$ cat src/rtl/if_id_stage_if.sv
// Fetch-stage bus: hazard/branch controls and instruction memory in, fetch PC and IF/ID register out.
// Handshake: none; controls are level-sensitive and sampled on the rising edge of clk.
interface if_id_stage_if;
    logic        stall;
    logic        branch_taken;
    logic [31:0] branch_target;
    logic        jump;
    logic [31:0] jump_target;
    logic [31:0] instr_in;
    logic [31:0] pc_out;
    logic [31:0] ifid_instr;
    logic [31:0] ifid_pc_plus4;
    logic        ifid_valid;
    logic [31:0] fetch_count;

    modport master (
        output stall, branch_taken, branch_target, jump, jump_target, instr_in,
        input  pc_out, ifid_instr, ifid_pc_plus4, ifid_valid, fetch_count
    );

    modport slave (
        input  stall, branch_taken, branch_target, jump, jump_target, instr_in,
        output pc_out, ifid_instr, ifid_pc_plus4, ifid_valid, fetch_count
    );
endinterface

$ cat src/rtl/if_id_stage.sv
// Instruction fetch PC register plus IF/ID pipeline register.
// Reset beats redirect, redirect beats stall, and an idle cycle fetches sequentially.
module if_id_stage #(
    parameter logic [31:0] RESET_PC  = 32'h0000_0000,
    parameter logic [31:0] NOP_INSTR = 32'h0000_0000
) (
    input  logic         clk,
    input  logic         reset,
    if_id_stage_if.slave bus
);
    logic [31:0] pc_q, pc_d;
    logic [31:0] instr_q, instr_d;
    logic [31:0] pc4_q, pc4_d;
    logic        valid_q, valid_d;
    logic [31:0] count_q, count_d;

    logic [31:0] pc_plus4;
    logic        redirect;
    logic [31:0] redirect_addr;

    assign pc_plus4      = pc_q + 32'd4;
    assign redirect      = bus.branch_taken | bus.jump;
    // Branch wins over jump; targets are word-aligned before use.
    assign redirect_addr = bus.branch_taken ? {bus.branch_target[31:2], 2'b00}
                                            : {bus.jump_target[31:2], 2'b00};

    always_comb begin
        pc_d    = pc_q;
        instr_d = instr_q;
        pc4_d   = pc4_q;
        valid_d = valid_q;
        count_d = count_q;
        if (redirect) begin
            // Flush the wrong-path fetch; pc+4 is left as-is.
            pc_d    = redirect_addr;
            instr_d = NOP_INSTR;
            valid_d = 1'b0;
        end else if (!bus.stall) begin
            pc_d    = pc_plus4;
            instr_d = bus.instr_in;
            pc4_d   = pc_plus4;
            valid_d = 1'b1;
            count_d = count_q + 32'd1;
        end
    end

    always_ff @(posedge clk) begin
        if (reset) begin
            pc_q    <= RESET_PC;
            instr_q <= NOP_INSTR;
            pc4_q   <= 32'h0000_0000;
            valid_q <= 1'b0;
            count_q <= 32'h0000_0000;
        end else begin
            pc_q    <= pc_d;
            instr_q <= instr_d;
            pc4_q   <= pc4_d;
            valid_q <= valid_d;
            count_q <= count_d;
        end
    end

    assign bus.pc_out        = pc_q;
    assign bus.ifid_instr    = instr_q;
    assign bus.ifid_pc_plus4 = pc4_q;
    assign bus.ifid_valid    = valid_q;
    assign bus.fetch_count   = count_q;
endmodule

$ cat src/flat_wrapper.sv
// flat-port wrapper written by rule: the top's interface ports become plain ports
module if_id_stage_flat 
#(
    parameter logic [31:0] RESET_PC  = 32'h0000_0000,
    parameter logic [31:0] NOP_INSTR = 32'h0000_0000
)
  (clk, reset, bus_stall, bus_branch_taken, bus_branch_target, bus_jump, bus_jump_target, bus_instr_in, bus_pc_out, bus_ifid_instr, bus_ifid_pc_plus4, bus_ifid_valid, bus_fetch_count);
  if_id_stage_if bus_i ();
  input  logic clk;
  input  logic reset;
  input wire logic [$bits(bus_i.stall)-1:0] bus_stall;
  input wire logic [$bits(bus_i.branch_taken)-1:0] bus_branch_taken;
  input wire logic [$bits(bus_i.branch_target)-1:0] bus_branch_target;
  input wire logic [$bits(bus_i.jump)-1:0] bus_jump;
  input wire logic [$bits(bus_i.jump_target)-1:0] bus_jump_target;
  input wire logic [$bits(bus_i.instr_in)-1:0] bus_instr_in;
  output wire logic [$bits(bus_i.pc_out)-1:0] bus_pc_out;
  output wire logic [$bits(bus_i.ifid_instr)-1:0] bus_ifid_instr;
  output wire logic [$bits(bus_i.ifid_pc_plus4)-1:0] bus_ifid_pc_plus4;
  output wire logic [$bits(bus_i.ifid_valid)-1:0] bus_ifid_valid;
  output wire logic [$bits(bus_i.fetch_count)-1:0] bus_fetch_count;
  assign bus_i.stall = bus_stall;
  assign bus_i.branch_taken = bus_branch_taken;
  assign bus_i.branch_target = bus_branch_target;
  assign bus_i.jump = bus_jump;
  assign bus_i.jump_target = bus_jump_target;
  assign bus_i.instr_in = bus_instr_in;
  assign bus_pc_out = bus_i.pc_out;
  assign bus_ifid_instr = bus_i.ifid_instr;
  assign bus_ifid_pc_plus4 = bus_i.ifid_pc_plus4;
  assign bus_ifid_valid = bus_i.ifid_valid;
  assign bus_fetch_count = bus_i.fetch_count;
  if_id_stage #(.RESET_PC(RESET_PC), .NOP_INSTR(NOP_INSTR)) u_core (.clk(clk), .reset(reset), .bus(bus_i));
endmodule
$ cat config.mk
export PLATFORM = ihp-sg13g2
export DESIGN_NAME = if_id_stage_flat
export DESIGN_NICKNAME = d
export VERILOG_FILES = /design/src/rtl/if_id_stage_if.sv /design/src/rtl/if_id_stage.sv /design/src/flat_wrapper.sv
export SDC_FILE = /design/constraint.sdc
export NUM_CORES = 1
export LEC_CHECK = 0
export BUFFER_PORTS_ARGS = -buffer_cell sg13g2_buf_2
export CAP_MARGIN = 10
export CORE_MARGIN = 22
export CORE_UTILIZATION = 50
export DETAILED_ROUTE_END_ITERATION = 8
export PLACE_DENSITY = 0.78
export SLEW_MARGIN = 20
export SYNTH_ARGS = -nofsm -noshare
export SYNTH_HDL_FRONTEND = slang
export SYNTH_SLANG_ARGS = --single-unit
$ cat constraint.sdc
create_clock -name clk -period 2.14 [get_ports clk]
set_clock_uncertainty 0.2 [all_clocks]
set_input_delay 0.107 -clock clk [delete_from_list [all_inputs] [get_ports clk]]
set_output_delay 0.107 -clock clk [all_outputs]
set_load 0.03 [all_outputs]
==> impl_metrics.toml <==
[cells_and_area]
drive_gt1_frac = 0.2147
final_util = 0.7554
fin_area_sq_um = 18540
n_antenna_cell = 0
nFillCells = 1045
nets = 1395
multi_input_area_sq_um = 5695
area_growth_pct = 47.39
regArea_sq_um = 6124

[sta]
final.setup.tns_ps = 0
drv_fanout = 1
final-setup-viol-count = 0
drv_slew = 0
worst_pin_slew_ps = 457.6
fmax_mhz = 479.0
post-route-min-period_ps = 2088
finalHoldViolations = 0
rsz0062_at_grt = "no"
maxSlewHeadroom = 0.8175
fin_crit_sh = 0.9755

[critical_path]
required_ps = 2190
critical_path_arrival_ps = 2140
worstSetupStartpointType = "input port"
cp_max_fo = 8
endpoint_kind = "flop"
crit_type = "in -> reg"

[floorplan]
taps = 0
coreArea_sq_um = 24550
start_util = 0.5125
ioPinCount = 230
dieArea_sq_um = 41060
row_count = 41
die_y_um = 202.6
die_width_um = 202.6

[grt]
antenna_found_initial = 0
grt_first_pass_wirelength_mm = 54.17
grt_util_all_layers = 0.1155
grt_max_degree = 17
grt_pass1_vias = 7396
overflow = 0

[placed_design]
hpwl_mm = 25.43
placed_cell_area_sq_um = 15390
place_congestion = 0.6211
numPortBuffers = 221

[min_path]
hold_path_class = "in -> reg"

[cts]
cts_buffers = 49
cts.path.max_buffers = 3
clock_sinks = 125
cts.reportedPaths.clkPinSlew_ps = 30
cts-root-buf = "buf_8"
clkLatencyLatePin_ps = 370
cts_htree_levels = 5
cts_tree = "built"

[power]
p_leak_uw = 0.5271
combPwrFrac = 0.089
finalPower_uw = 7056
switchingPower_uw = 1283
power_density_nw_per_um2 = 380.5
p_seq_frac = 0.470
switching_share = 0.1818
ir_drop_mv = 5.157
power_frac_clock = 0.441
p_int_uw = 5772

[synthesis]
ys_seq_area_frac = 0.4867
syn_area_per_cell_sq_um = 15.75
ys.warnings.count = 1
synth-seq-cells = 125
syn_inst = 799
synth_area_sq_um = 12580
yosysUniqueCellTypes = 35

[route]
drt-initial-drc-count = 501
vias = 7298
wirelength_mm = 35.86
drc = 0
final_antenna_net_count = 0
wire_per_inst_um = 27.69
wirelength_metal2_mm = 18.75
wl_metal3_mm = 15.39
highest_layer = "Metal5"
dr.pass1.iters = 4
dr_wl_metal4_mm = 1.711
vias_per_cell = 5.636

[flow_run]
max_cap_violations = 0

[run_status]
status = "finished with violations"
violations = "max-fanout violations"
-- layer usage --
metal | vias up | GRT usage
Metal1 | 3698 | -
Metal2 | 3312 | 0.2917
Metal3 | 286 | 0.1774
Metal4 | 2 | 0.006645
Metal5 | - | 0
-- cell usage in the layout (no fill, tap or decap), types with 5 or more instances in the layout --
master,Yosys,routed
xor2_1,17,17
or2_1,7,7
nor3_1,27,27
buf_2,11,222
dlygate4sd3_1,0,100
and4_1,7,7
a21o_1,7,7
a21oi_1,98,98
nor2_1,87,87
nor2b_1,7,7
nand3b_1,7,7
or3_1,10,10
inv_1,18,21
nand4_1,22,22
nor4_1,15,15
nand3_1,20,20
a22oi_1,6,6
buf_16,0,16
dfrbpq_1,125,125
nand2b_1,5,5
nand2_1,46,46
o21ai_1,73,73
tiehi,1,125
and2_1,45,45
buf_8,3,33
buf_1,60,72
and3_1,9,9
xnor2_1,45,45
-- worst max-delay path, stage by stage --
cell,delay (ps)
dlygate4sd3_1,360
buf_2,130
buf_1,180
buf_1,200
buf_1,150
a21oi_1,80
dlygate4sd3_1,390
a221oi_1,130
dlygate4sd3_1,400
-- flip-flops by register name (all words and copies together), names as in the netlist --
register and count:
u_core.bus.pc_out 30, u_core.bus.fetch_count 32, u_core.bus.ifid_instr 32, u_core.bus.ifid_valid 1
u_core.bus.ifid_pc_plus4 30
-- layout make-up --
cell class              instances  share of cell area
clock buffers                  49             0.08112
clock inverters                 3           0.0008806
inverters                      18            0.005284
multi-input cells             577              0.3071
flip-flops and latches        125              0.3302
tie cells                     129             0.05049
repair buffers                394              0.2249
-- power groups by stage --
stage                     Sequential (uW)  Clock, uW  Combinational (uW)
after floorplan                      3390          0                 237
after global placement               3330          0                 472
after detailed placement             3340          0                 477
after CTS                            3310       3120                 609
after global routing                 3320       3240                 679
final                                3320       3110                 629
-- stage by stage --
stage | setup WS [ps] | hold WS (ps) | cells
after floorplan | 558.4 | 9.732 | 926
after global routing | 10.41 | 47.82 | 1295
after CTS | 99.67 | 25.85 | 1295
after global placement | 394.5 | 88.43 | 1143
after detailed placement | 368.6 | 86.92 | 1143
final | 52.41 | 35.65 | 1295
-- worst paths after layout --
path                                    start                           to  slack (ps)  depth (start not counted)
setup reg to reg         u_core.bus.pc_out[2]        u_core.bus.pc_out[15]          90                          7
hold reg to reg   u_core.bus.ifid_pc_plus4[7]  u_core.bus.ifid_pc_plus4[7]         100                          2
hold / removal                       bus_jump        u_core.bus.pc_out[25]          40                          4
setup / recovery             bus_branch_taken        u_core.bus.pc_out[15]          50                          9
-- cells in the mapped netlist --
cell type,n,area [sq um]
dfrbpq_1,125,6124
a21oi_1,98,889.1
nor2_1,87,631.4
o21ai_1,73,662.3
buf_1,60,435.5
nand2_1,46,333.8
and2_1,45,408.2
xnor2_1,45,653.2
nor3_1,27,244.9
nand4_1,22,239.5
nand3_1,20,181.4
inv_1,18,97.98
xor2_1,17,246.8
nor4_1,15,163.3
buf_2,11,99.79
or3_1,10,127.0
and3_1,9,114.3
a21o_1,7,88.91
and4_1,7,101.6
nand3b_1,7,88.91
nor2b_1,7,63.50
or2_1,7,63.50
a22oi_1,6,65.09
nand2b_1,5,45.36
mux2_1,4,72.58
a221oi_1,3,43.55
buf_4,3,43.55
buf_8,3,70.76
nor3_2,3,48.99
or4_1,3,43.55
nor4_2,2,43.55
mux2_2,1,19.96
nor2_2,1,10.89
tiehi,1,7.258
tielo,1,7.258
-- timing repair --
item / in CTS / in global routing
endpoints found under the setup margin: 0 / 4
resized for setup: 0 / 1
hold buffers: 100 / 0
endpoints found under the hold margin: 80 / 0
setup buffers: 0 / 0
-- kinds of logic after synthesis --
group,share of synthesized area
mux,0.007355
compound gates,0.1390
xor+xnor,0.07153
simple gates,0.2348
flops,0.4867
buf+inv,0.05942
other cells,0.001154
Power figures use the tool's default switching activity.
